<file path="config.mk">
export PLATFORM = asap7
export DESIGN_NAME = psoc_audio_sched
export DESIGN_NICKNAME = d
export VERILOG_FILES = /design/src/rtl/psoc_audio_pkg.sv /design/src/rtl/psoc_sync_fifo.sv /design/src/rtl/psoc_audio_sched.sv
export SDC_FILE = /design/constraint.sdc
export NUM_CORES = 1
export LEC_CHECK = 0
export ABC_AREA = 0
export ABC_CLOCK_PERIOD_IN_PS = 340
export BUFFER_PORTS_ARGS = -buffer_cell BUFx2_ASAP7_75t_R
export CAP_MARGIN = 20
export CELL_PAD_IN_SITES_DETAIL_PLACEMENT = 1
export CELL_PAD_IN_SITES_GLOBAL_PLACEMENT = 2
export CORE_UTILIZATION = 41
export CORNER = BC
export DETAILED_ROUTE_END_ITERATION = 10
export PLACE_DENSITY_LB_ADDON = 0.1
export SLEW_MARGIN = 10
export SYNTH_ARGS = -nofsm -noshare
export SYNTH_HDL_FRONTEND = slang
export SYNTH_SLANG_ARGS = --single-unit
</file>
<file path="constraint.sdc">
# times in ps, capacitances in fF
create_clock -name clk -period 340 [get_ports clk]
set_clock_uncertainty 10 [all_clocks]
set_input_delay 0 -clock clk [delete_from_list [all_inputs] [get_ports clk]]
set_output_delay 0 -clock clk [all_outputs]
set_load 0.5 [all_outputs]
</file>
<file path="src/rtl/psoc_audio_pkg.sv">
// Shared types and constants for the audio frame scheduler.
// Frames carry left in the low half, right in the high half.
package psoc_audio_pkg;

  localparam int FRAME_W = 48;
  localparam int CH_W    = 24;
  localparam int UCNT_W  = 16;

  typedef struct packed {
    logic [CH_W-1:0] right;
    logic [CH_W-1:0] left;
  } frame_t;

  localparam frame_t FRAME_ZERO = '0;

  function automatic frame_t to_frame(input logic [FRAME_W-1:0] raw);
    frame_t f;
    f.left  = raw[CH_W-1:0];
    f.right = raw[FRAME_W-1:CH_W];
    return f;
  endfunction

endpackage

</file>
<file path="src/rtl/psoc_sync_fifo.sv">
// Single-clock FIFO with flush; pointers wrap on a power-of-two depth.
// Push into a full FIFO or pop from an empty one is ignored.
module psoc_sync_fifo #(
  parameter int WIDTH = 48,
  parameter int DEPTH = 8
) (
  input  logic                       clk,
  input  logic                       rst_n,
  input  logic                       flush_i,
  input  logic                       push_i,
  input  logic [WIDTH-1:0]           push_data_i,
  input  logic                       pop_i,
  output logic [WIDTH-1:0]           head_o,
  output logic [$clog2(DEPTH):0]     level_o,
  output logic                       full_o,
  output logic                       empty_o
);

  localparam int AW = $clog2(DEPTH);
  localparam int LW = AW + 1;

  logic [WIDTH-1:0] mem_q [DEPTH];
  logic [AW-1:0]    wptr_q, wptr_d;
  logic [AW-1:0]    rptr_q, rptr_d;
  logic [LW-1:0]    level_q, level_d;
  logic             do_push, do_pop;

  assign full_o  = (level_q == LW'(DEPTH));
  assign empty_o = (level_q == '0);
  assign level_o = level_q;
  assign head_o  = mem_q[rptr_q];

  assign do_push = push_i & ~full_o & ~flush_i;
  assign do_pop  = pop_i & ~empty_o & ~flush_i;

  // Next-state pointers and occupancy; flush wins over everything.
  always_comb begin
    wptr_d  = wptr_q;
    rptr_d  = rptr_q;
    level_d = level_q;
    if (flush_i) begin
      wptr_d  = '0;
      rptr_d  = '0;
      level_d = '0;
    end else begin
      if (do_push) wptr_d = wptr_q + AW'(1);
      if (do_pop)  rptr_d = rptr_q + AW'(1);
      unique case ({do_push, do_pop})
        2'b10:   level_d = level_q + LW'(1);
        2'b01:   level_d = level_q - LW'(1);
        default: level_d = level_q;
      endcase
    end
  end

  // Pointer and level registers.
  always_ff @(posedge clk or negedge rst_n) begin
    if (!rst_n) begin
      wptr_q  <= '0;
      rptr_q  <= '0;
      level_q <= '0;
    end else begin
      wptr_q  <= wptr_d;
      rptr_q  <= rptr_d;
      level_q <= level_d;
    end
  end

  // Storage is not reset; contents are meaningless until written.
  always_ff @(posedge clk) begin
    if (do_push) mem_q[wptr_q] <= push_data_i;
  end

endmodule

</file>
<file path="src/rtl/psoc_audio_sched.sv">
// Round-robin two-source frame scheduler feeding the DAC.
// Handles underrun by mute or hold, counts underruns, flags low fill.
module psoc_audio_sched
  import psoc_audio_pkg::*;
#(
  parameter int DEPTH  = 8,
  parameter int LOW_WM = 2
) (
  input  logic                     clk,
  input  logic                     rst_n,
  input  logic                     en,
  input  logic                     hold_last,
  input  logic                     cnt_clr,
  input  logic [FRAME_W-1:0]       src0_data,
  input  logic                     src0_valid,
  output logic                     src0_ready,
  input  logic [FRAME_W-1:0]       src1_data,
  input  logic                     src1_valid,
  output logic                     src1_ready,
  output logic [FRAME_W-1:0]       dac_data,
  input  logic                     dac_ready,
  output logic [$clog2(DEPTH):0]   level,
  output logic [UCNT_W-1:0]        underrun_cnt,
  output logic                     irq_low
);

  localparam int LW = $clog2(DEPTH) + 1;

  logic              rr_q, rr_d;
  frame_t            dac_q, dac_d;
  logic [UCNT_W-1:0] ucnt_q, ucnt_d;

  logic              full, empty;
  logic              can_push, grant0, grant1;
  logic              push, pop, underrun;
  logic [FRAME_W-1:0] push_data;
  logic [FRAME_W-1:0] head;

  assign can_push = en & ~full;
  assign grant0   = src0_valid & (~src1_valid | ~rr_q);
  assign grant1   = src1_valid & (~src0_valid |  rr_q);

  assign src0_ready = can_push & grant0;
  assign src1_ready = can_push & grant1;
  assign push       = src0_ready | src1_ready;
  assign push_data  = src1_ready ? src1_data : src0_data;

  assign pop      = en & dac_ready & ~empty;
  assign underrun = en & dac_ready &  empty;

  psoc_sync_fifo #(
    .WIDTH (FRAME_W),
    .DEPTH (DEPTH)
  ) u_fifo (
    .clk         (clk),
    .rst_n       (rst_n),
    .flush_i     (~en),
    .push_i      (push),
    .push_data_i (push_data),
    .pop_i       (pop),
    .head_o      (head),
    .level_o     (level),
    .full_o      (full),
    .empty_o     (empty)
  );

  // Pointer moves away from whichever source just transferred.
  always_comb begin
    rr_d = rr_q;
    if (push) rr_d = src0_ready;
  end

  // DAC frame: flush to zero when disabled, update only on strobes.
  always_comb begin
    dac_d = dac_q;
    if (!en) begin
      dac_d = FRAME_ZERO;
    end else if (dac_ready) begin
      if (!empty)         dac_d = to_frame(head);
      else if (!hold_last) dac_d = FRAME_ZERO;
    end
  end

  // Saturating underrun counter; clear beats increment.
  always_comb begin
    ucnt_d = ucnt_q;
    if (cnt_clr) begin
      ucnt_d = '0;
    end else if (underrun && (ucnt_q != '1)) begin
      ucnt_d = ucnt_q + UCNT_W'(1);
    end
  end

  // State registers.
  always_ff @(posedge clk or negedge rst_n) begin
    if (!rst_n) begin
      rr_q   <= 1'b0;
      dac_q  <= FRAME_ZERO;
      ucnt_q <= '0;
    end else begin
      rr_q   <= rr_d;
      dac_q  <= dac_d;
      ucnt_q <= ucnt_d;
    end
  end

  assign dac_data     = dac_q;
  assign underrun_cnt = ucnt_q;
  assign irq_low      = en & (level <= LW'(LOW_WM));

endmodule

</file>
==> metrics, run 1 <==
Total Wirelength 8.028 mm; 1st-iter DRT viols approximately 340; synthesized area about 320 um^2; nature of the critical path startpoint register; Synth Register Bits 459; initial core utilization 0.4154; Mean Syn Cell Area 0.1304 um^2; die width ~30 um; area of the die just under 900 um^2; CTS Buf Count 26; Ys Warns 1; Seq pwr share 0.439; Critical Path End Type register; Setup TNS 0 ps; commonest non-fill, non-tap cell in the layout BUFx2; Hold/Removal Path Class in -> async; status complete, but fails checks; multi-input logic area between 100 and 150 um^2; Clk Latency, worst-skew pair 79 ps; Cells after Synth 2435; WL/cell 2.375 um; sw frac 0.2943; vias in the first global route 23120; internal power approximately 4.7 mW; Hold WS -0.1501 ps; CP required 398 ps; Post-Place Worst Slack 65.63 ps; register area 140.4 um^2; CTS tree built; routability-driven placement congestion ratio 0.5332; Syn-to-layout area delta 19.88%; period utilization 0.9526; wl on M2 3.390 mm; switching pwr 1.976 mW; CP Data Arrival Time between 300 and 400 ps; M4 Wirelength 446 um; commonest cells after routing, fill and taps aside BUFx2, NAND2x1, OA21x2, DFFHQNx1, INVx1; # DRC 0; largest net degree at the start of global routing 98; setup violation total in the final timing report 0; IO buf count 174; Ports 175; fmax around 3100 MHz; setup slack after layout around 16 ps; Die Y-Extent 29.83 um; PD cells 17630 nW/um^2; largest fanout on the critical path 33; maximum VDD drop 7.466 mV; first-pass GRT wire length 12.39 mm; Max-Cap Viols 0; Tmin final 323.9 ps; unrepaired setup endpoints after global routing no; sequential fraction of the synthesis area 0.4421; dpl hpwl 4.625 mm; Tot GR Track Use 0.1070; P_leak 242.7 nW; Root Driver BUFx8; filler instances 5253; clock share of power 0.256; Num Clock Sinks 459; vias per inst 7.021; post-route ant nets 0; Crit Path Class reg -> reg; final hold vios 1; Comb pwr share 0.305; Final Slew Violations 0; Core Footprint 764.4 um^2; share of layout cells above drive strength 1 0.4776; clock slew seen by the registers of the worst setup and hold paths 21 ps; Worst Tran Pin Value 191.0 ps; Nets 3209; Yosys cell types 33; DR vias 23730; CTS Buffer Depth 3; DR pass1 iterations 6; CTS H-tree lvls 1; antenna cell count 0; routed wl M3 4.036 mm; failing checks negative hold slack; Slew headroom 0.4033; num rows 102; Overflow after GRT 0
-- cell families after synthesis --
group / count (synthesis) / synth area share
other: 1 / 0.0001377
AND/OR/NAND/NOR: 796 / 0.2214
adder cells (fa/ha/maj): 1 / 0.0006428
buffers and inverters: 464 / 0.09467
XOR/XNOR: 6 / 0.003030
AO/OA/AOI/OAI: 708 / 0.2380
flip-flops: 459 / 0.4421
-- state kept, by name, indices dropped and copies added, names as in the netlist --
signal,cells
dac_data,48
u_fifo.level_o,4
u_fifo.mem_q,384
u_fifo.wptr_q,3
underrun_cnt,16
rr_q,1
u_fifo.rptr_q,3
-- path summary, 6_finish.rpt --
kind / start / endpoint / slack, ps / cells past startpoint
setup / recovery: u_fifo.level_o[0]$_DFFE_PN0P_ / u_fifo.mem_q[0][1]$_DFFE_PP_ / 16 / 12
hold / removal: rst_n / rr_q$_DFFE_PN0P_ / -0.2 / 8
setup reg to reg: u_fifo.level_o[0]$_DFFE_PN0P_ / u_fifo.mem_q[0][1]$_DFFE_PP_ / 16 / 12
hold reg to reg: u_fifo.mem_q[5][22]$_DFFE_PP_ / u_fifo.mem_q[5][22]$_DFFE_PP_ / 35 / 2
max in group asynchronous: rst_n / dac_data[41]$_DFFE_PN0P_ / 268 / 8
min in group clk: src0_data[22] / u_fifo.mem_q[1][22]$_DFFE_PP_ / 5 / 7
-- critical path, cell delays in order, from the launching register on --
cell and delay [ps]:
DFFASRHQNx1 44, AND3x2 26, NAND2x1 14, NAND3x2 14
INVx2 10, BUFx3 29, AND2x2 34, BUFx2 15
AO21x1 17, BUFx2 14, BUFx2 16, BUFx2 21
OA21x2 19
-- synth_stat cells --
cell           n  share of area
TIEHIx1        1        0.00014
AO21x2        11         0.0035
AND3x1        10         0.0028
AND4x1         2        0.00064
BUFx6f        19         0.0087
OA211x2      202          0.074
XNOR2x2        6         0.0030
AND3x2         1        0.00032
AOI21x1        2        0.00073
OA21x2       386           0.12
OR4x1         12         0.0039
BUFx2        143          0.033
OR2x2          9         0.0025
NOR2x1         3        0.00083
OR3x1        108          0.030
NAND3x2        1        0.00092
OR5x1          1        0.00037
BUFx3         13         0.0036
DFFASRHQNx1   75          0.090
OA22x2         1        0.00046
OAI21x1       12         0.0044
AND2x2        60          0.017
AOI211x1       1        0.00055
AO21x1        45          0.012
BUFx12f       14          0.012
FAx1           1        0.00064
INVx2          2        0.00037
AO32x1        48          0.018
DFFHQNx1     384           0.35
NAND3x1        1        0.00051
INVx1        273          0.038
NOR3x1         2         0.0010
NAND2x1      586           0.16
-- power groups by stage --
stage               clock network (mW)  registers, mW  logic (mW)
global route                      1.80           2.97        2.15
CTS                               1.74           2.95        2.04
global placement                     0           3.00        1.83
detailed placement                   0           3.01        1.85
finish                            1.72           2.95        2.05
floorplan                            0           2.98        1.63
-- final cells by class --
cell class,instances,area share
multi-input combinational,1511,0.3866
inverter,275,0.03171
tap,256,0.01961
tie,75,0.008617
timing repair buffer,756,0.1528
sequential,459,0.3688
clock inverter,9,0.002911
clock buffer,39,0.02899
-- per-stage QoR --
step           total power, mW  instances  instance area, um^2    util
6_report                 6.713       3380                380.7  0.4980
3_5_place_dp             4.865       2827                331.7  0.4340
4_1_cts                  6.737       3380                380.7  0.4980
5_1_grt                  6.920       3380                380.7  0.4980
3_3_place_gp             4.838       2827                331.7  0.4340
2_1_floorplan            4.614       2509                320.8       -
-- repair_timing --
action,in CTS,in global routing
hold endpoints to repair,534,0
hold buffers,505,0
setup buffers,0,0
resized for setup,0,0
-- metal layers --
layer  global-route usage  up-vias  part of all wire
M6                      0        0                 0
M5                0.01345        0             0.019
M2                 0.2551    13480              0.42
M3                 0.2320      828              0.50
M1                      -     9280                 -
M4                0.01607      144             0.056
M7                      0        -                 0
(Power assumes the default switching activity.)
==> inputs of run 2 (changes only) <==
Settings changed: ABC_AREA 0 to 1.
==> metrics, run 2 <==
Biggest register u_fifo.mem_q; Total Wirelength 7.855 mm (-2.2%); vias per inst 7.177 (+2.2%); Worst Hold Path Cells 7; Overflow after GRT 0 (unchanged); Max-Cap Viols 0 (unchanged); Yosys cell types 35 (+6.1%); CP delay by family, top buffers and inverters; fmax 3016 MHz (-2.3%); max incr delay on CP 56 ps (+12 ps); Hold WS 3.970 ps (+4.120 ps); WL/cell 2.510 um (+5.7%); Core Footprint 721.7 um^2 (-5.6%); P_leak 219.7 nW (-9.5%); multi-input logic area 140.8 um^2 (-4.3%); antenna cell count 0 (unchanged); initial core utilization 0.4153 (about the same); commonest non-fill, non-tap cell in the layout BUFx2; FF-to-FF End u_fifo.mem_q[5][28]$_DFFE_PP_; R2R Setup Slk 8 ps (-8 ps); crit-path cells AND3x2 > AO21x2 > NOR2x1 > BUFx3 > AND2x2 > BUFx2 > AO21x1 > BUFx2 > BUFx2 > BUFx2 > AO21x1; PD cells 21610 nW/um^2 (+23%); largest fanout on the critical path 25 (-24%); Ports 175 (unchanged); most used cell, CP BUFx2; Worst Min Path Start src0_data[47]; Tot GR Track Use 0.1106 (+0.003620); FFs w/ async S/R, synth 0.1634 (unchanged); Num Clock Sinks 459 (unchanged); Top FF cell, synth DFFHQNx1; DR vias 22460 (-5.4%); clock slew seen by the registers of the worst setup and hold paths 15 ps (-6 ps); sequential fraction of the synthesis area 0.4685 (+0.02633); Clk Latency, worst-skew pair 77 ps (-3 ps); Root Driver BUFx8; final hold vios 0 (-1); CTS tree built; Syn-to-layout area delta 21.24%; IO buf count 174 (unchanged); routability-driven placement congestion ratio 0.5494 (+3.0%); routed wl M3 3.968 mm (-1.7%); status finished clean; Die Y-Extent 29.04 um (-2.7%); setup violation total in the final timing report 0 (unchanged); wl on M2 3.300 mm (-2.7%); Synth top area share 0.3736 (+0.02100); placed cell area 315.9 um^2 (-4.8%); Crit Path Class reg -> reg; die width 29.04 um (-2.7%); nature of the critical path startpoint register; # DRC 0 (unchanged); hold endpoint u_fifo.mem_q[4][47]$_DFFE_PP_; commonest cells after routing, fill and taps aside BUFx2, AO21x1, NOR2x1, DFFHQNx1, OA21x2; Final Non-Filler Cells 3129 (-7.4%); max reg flops 384 (unchanged); area of the die 843.1 um^2 (-5.3%); Hold/Removal Path Class in -> reg; Pwr Total 7.853 mW (+17%); CTS Buffer Depth 3 (unchanged); Nets 2968 (-7.5%); synthesized area 299.7 um^2 (-5.6%); vias in the first global route 21850 (-5.5%); final instance area 363.4 um^2 (-4.5%); Area contributors post-synth DFFHQNx1, AO21x1, NOR2x1, DFFASRHQNx1, OA21x2; Critical-path top delay cell DFFASRHQNx1; Tmin final 331.5 ps (+7.648 ps); M4 Wirelength 435 um (-2.5%); CP required 397 ps (about the same); CTS H-tree lvls 1 (unchanged); 1st-iter DRT viols 456 (+33%); Worst R2R Path Depth 11 (-1); CP Data Arrival Time 388 ps (+7 ps); first-pass GRT wire length 11.99 mm (-3.2%); Ys Warns 1 (unchanged); Slew headroom 0.4152 (+0.01194); post_cts resized 0 (unchanged); post-route ant nets 0 (unchanged); placed instance count 2584 (-8.6%); CTS Buf Count 25 (-3.8%); maximum VDD drop 7.107 mV (-4.8%); period utilization 0.9751 (+0.02249); Crit path buffers/inverters 5 (-1); dpl hpwl 4.370 mm (-5.5%); Synth Register Bits 459 (unchanged); Setup TNS 0 ps (unchanged); DR pass1 iterations 4 (-2); Cells after Synth 2199 (-9.7%); Critical Path End Type register; Final Slew Violations 0 (unchanged); Mean Syn Cell Area 0.1363 um^2 (+4.5%); num rows 99 (-2.9%); worst reg2reg startpoint u_fifo.level_o[0]$_DFFE_PN0P_; register area 140.4 um^2 (unchanged); cell accounting for the most synthesized area DFFHQNx1; top post-synthesis cells by count AO21x1, NOR2x1, DFFHQNx1; largest net degree at the start of global routing 99 (+1.0%); Worst Tran Pin Value 187.1 ps (-3.820 ps); unrepaired setup endpoints after global routing no; most frequent cell after synthesis AO21x1; filler instances 4909 (-6.5%); share of layout cells above drive strength 1 0.3797 (-0.09786)
run 2: cell count changes after synthesis, moves of 108 or more:
cell,delta
OA21x2,-259
AO21x1,+599
NOR2x1,+414
OA211x2,-154
INVx1,-185
NAND2x1,-561
OR3x1,-108
run 2: per-stage QoR:
| stage | utilization | setup WS (ps) |
|---|---|---|
| after floorplan | - | 70.78 |
| after global placement | 0.4377 | 41.43 |
| after detailed placement | 0.4377 | 36.74 |
| after CTS | 0.5035 | 25.25 |
| after global routing | 0.5035 | 3.323 |
| final | 0.5035 | 8.461 |
run 2: area by class of cell:
| class | instances | share of cell area |
|---|---|---|
| clock inverter | 7 | 0.001645 |
| tie | 75 | 0.009028 |
| sequential | 459 | 0.3864 |
| tap | 248 | 0.01990 |
| timing repair buffer | 730 | 0.1551 |
| inverter | 92 | 0.01160 |
| clock buffer | 38 | 0.02869 |
| multi-input combinational | 1480 | 0.3876 |
run 2: how the worst max path moves through the flow:
stage | depth (start not counted) | slack, ps | start | to
4_1_cts | 10 | 25 | u_fifo.level_o[1]$_DFFE_PN0P_ | u_fifo.mem_q[2][10]$_DFFE_PP_
2_1_floorplan | 10 | 71 | u_fifo.level_o[0]$_DFFE_PN0P_ | u_fifo.level_o[2]$_DFFE_PN0P_
3_5_place_dp | 9 | 37 | u_fifo.level_o[0]$_DFFE_PN0P_ | u_fifo.mem_q[2][10]$_DFFE_PP_
3_3_place_gp | 9 | 41 | u_fifo.level_o[0]$_DFFE_PN0P_ | u_fifo.mem_q[2][10]$_DFFE_PP_
6_report | 11 | 8 | u_fifo.level_o[0]$_DFFE_PN0P_ | u_fifo.mem_q[5][28]$_DFFE_PP_
5_1_grt | 11 | 3 | u_fifo.level_o[0]$_DFFE_PN0P_ | u_fifo.mem_q[5][28]$_DFFE_PP_
run 2: cells by family after synthesis:
group,Yosys count,share of synthesized area
other cells,1,0.0001459
buf+inv,259,0.06154
xor+xnor,9,0.004816
simple gates,526,0.1581
fa+ha+maj,1,0.0006811
flops,459,0.4685
compound gates,944,0.3063
run 2: routing by layer:
metal,GRT usage,part of all wire
M7,0,0
M6,0,0
M5,0.01319,0.019
M4,0.01488,0.055
M3,0.2404,0.51
M2,0.2657,0.42
run 2: tightest hold or removal path: cells and delay by family:
family | cells | cell delay (ps)
buffers and inverters | 5 | 66
AO/OA/AOI/OAI | 2 | 32
run 2: where the power goes:
part,total (mW),internal (mW),leakage (nW),switching (mW)
clock network,1.63,0.881,10.8,0.744
logic,2.76,1.60,148,1.16
registers,3.47,3.02,61.1,0.451
total,7.85,5.50,220,2.35
run 2: repair_timing:
item                                    in CTS  in global routing
endpoints found under the hold margin      534                  0
hold buffers                               500                  0
setup buffers                                0                  0
endpoints found under the setup margin       0                  0
==> inputs of run 3 (changes only) <==
Settings changed: CTS_BUF_LIST set to BUFx16f_ASAP7_75t_R, CTS_CLUSTER_DIAMETER set to 10.
==> metrics, run 3 (synthesis gave the netlist of run 2 again) <==
status finished clean; placed cell area 315.9 um^2 (unchanged); post_cts resized 0 (unchanged); vias in the first global route 21380 (-2.2%); area of the die 843.1 um^2 (unchanged); hold endpoint dac_data[15]$_DFFE_PN0P_; R2R Setup Slk 25 ps (+16 ps); # DRC 0 (unchanged); Seq pwr share 0.435 (-0.007); nature of the critical path startpoint register; Max-Cap Viols 0 (unchanged); maximum VDD drop 9.354 mV (+32%); routability-driven placement congestion ratio 0.5494 (unchanged); Syn-to-layout area delta 19.82%; Total Wirelength 7.548 mm (-3.9%); Slew headroom 0.3974 (-0.01778); routed wl M3 3.778 mm (-4.8%); Core Footprint 721.7 um^2 (unchanged); period utilization 0.9267 (-0.04837); Tot GR Track Use 0.1063 (-0.004273); fmax 3174 MHz (+5.2%); largest net degree at the start of global routing 99 (unchanged); DR pass1 iterations 3 (-1); PD cells 22210 nW/um^2 (+2.8%); max reg flops 384 (unchanged); Worst Min Path Start dac_ready; internal power 5.493 mW (-0.12%); Final Slew Violations 0 (unchanged); Clk Latency, worst-skew pair 66 ps (-11 ps); Ports 175 (unchanged); CP Data Arrival Time 361 ps (-28 ps); CP required 386 ps (-11 ps); switching pwr 2.483 mW (+5.5%); wl on M2 3.186 mm (-3.5%); Post-Place Worst Slack 36.74 ps (unchanged); M4 Wirelength 446 um (+2.5%); Tmin final 315.1 ps (-16.45 ps); commonest cells after routing, fill and taps aside AO21x1, BUFx2, NOR2x1, DFFHQNx1, OA21x2; IO buf count 174 (unchanged); Critical-path top delay cell DFFASRHQNx1; commonest non-fill, non-tap cell in the layout AO21x1; cts hold-fix bufs 389 (-22%); sw frac 0.3113 (+0.01160); 1st-iter DRT viols 368 (-19%); unrepaired setup endpoints after global routing no; Overflow after GRT 0 (unchanged); setup slack after layout 24.91 ps (+16.45 ps); CTS H-tree lvls 1 (unchanged); Setup TNS 0 ps (unchanged); Die Y-Extent 29.04 um (unchanged); Num Clock Sinks 459 (unchanged); clock slew seen by the registers of the worst setup and hold paths 13 ps (-2 ps); Crit Path Class reg -> reg; CTS tree built; DR vias 21850 (-2.7%); largest fanout on the critical path 36 (+44%); crit path from u_fifo.level_o[0]$_DFFE_PN0P_; FF-to-FF End u_fifo.mem_q[4][14]$_DFFE_PP_; worst reg2reg startpoint u_fifo.level_o[0]$_DFFE_PN0P_; Worst Hold Path Cells 7 (unchanged); antenna cell count 0 (unchanged); Comb pwr share 0.340 (-0.011); P_leak 216.2 nW (-1.6%); initial core utilization 0.4153 (unchanged); CTS Buf Count 30 (+20%); final hold vios 0 (unchanged); crit-path cells AND3x2 > AO21x2 > AOI21x1 > NAND2x2 > NOR2x2 > BUFx6f > NOR2x1 > AO21x1 > BUFx2; Worst Tran Pin Value 192.8 ps (+5.691 ps); share of layout cells above drive strength 1 0.3567 (-0.02302); clock share of power 0.225 (+0.018); dpl hpwl 4.370 mm (unchanged); num rows 99 (unchanged); final instance area 359.1 um^2 (-1.2%); Worst R2R Path Depth 9 (-2); Root Driver BUFx16f; WL/cell 2.492 um (-0.74%); Hold/Removal Path Class in -> reg; CTS Buffer Depth 3 (unchanged); Biggest register u_fifo.mem_q; Post-CTS Setup Bufs 0 (unchanged); first-pass GRT wire length 11.61 mm (-3.2%); die width 29.04 um (unchanged); Critical Path End Type register; vias per inst 7.213 (+0.50%); setup violation total in the final timing report 0 (unchanged); max incr delay on CP 56 ps (about the same); Nets 2862 (-3.6%); post-route ant nets 0 (unchanged)
## run 3: critical path: cells and delay by family, from the launching register on
kind	cells	cell delay, ps
buffers and inverters	2	35
flip-flops	1	56
AND/OR/NAND/NOR	4	99
AO/OA/AOI/OAI	3	59
## run 3: power by group through the flow
stage | combinational (mW) | sequential (mW) | clock, mW
after floorplan | 2.19 | 3.49 | 0
after CTS | 2.71 | 3.48 | 1.82
after global routing | 2.84 | 3.51 | 1.88
after global placement | 2.50 | 3.53 | 0
final | 2.71 | 3.47 | 1.80
after detailed placement | 2.52 | 3.54 | 0
## run 3: worst max path at each step
stage	end	slack [ps]
finish	u_fifo.mem_q[4][14]$_DFFE_PP_	25
global route	u_fifo.mem_q[4][14]$_DFFE_PP_	12
CTS	u_fifo.mem_q[0][31]$_DFFE_PP_	30
detailed placement	u_fifo.mem_q[2][10]$_DFFE_PP_	37
global placement	u_fifo.mem_q[2][10]$_DFFE_PP_	41
floorplan	u_fifo.level_o[2]$_DFFE_PN0P_	71
## run 3: layout make-up
type / instances / area (um^2)
fill: 4779 / 362.6
multi-input combinational: 1480 / 140.8
sequential: 459 / 140.4
timing repair buffer: 619 / 48.27
clock buffer: 31 / 9.944
tap: 248 / 7.232
clock inverter: 25 / 4.928
inverter: 92 / 4.214
tie: 75 / 3.281
## run 3: metrics by stage
stage	total power, mW	util	hold slack (ps)	instances
after global placement	6.033	0.4377	9.906	2584
after detailed placement	6.056	0.4377	10.98	2584
final	7.976	0.4976	6.243	3029
after global routing	8.222	0.4976	4.149	3029
after floorplan	5.676	-	-26.90	2273
after CTS	8.004	0.4976	0.6679	3029
## run 3: metal layers
| metal | share of wire | global-route usage | up-vias |
|---|---|---|---|
| M1 | - | - | 8479 |
| M2 | 0.42 | 0.2563 | 12420 |
| M3 | 0.50 | 0.2286 | 806 |
| M4 | 0.059 | 0.01607 | 147 |
| M5 | 0.018 | 0.01333 | 0 |
| M6 | 0 | 0 | 0 |
| M7 | 0 | 0 | - |
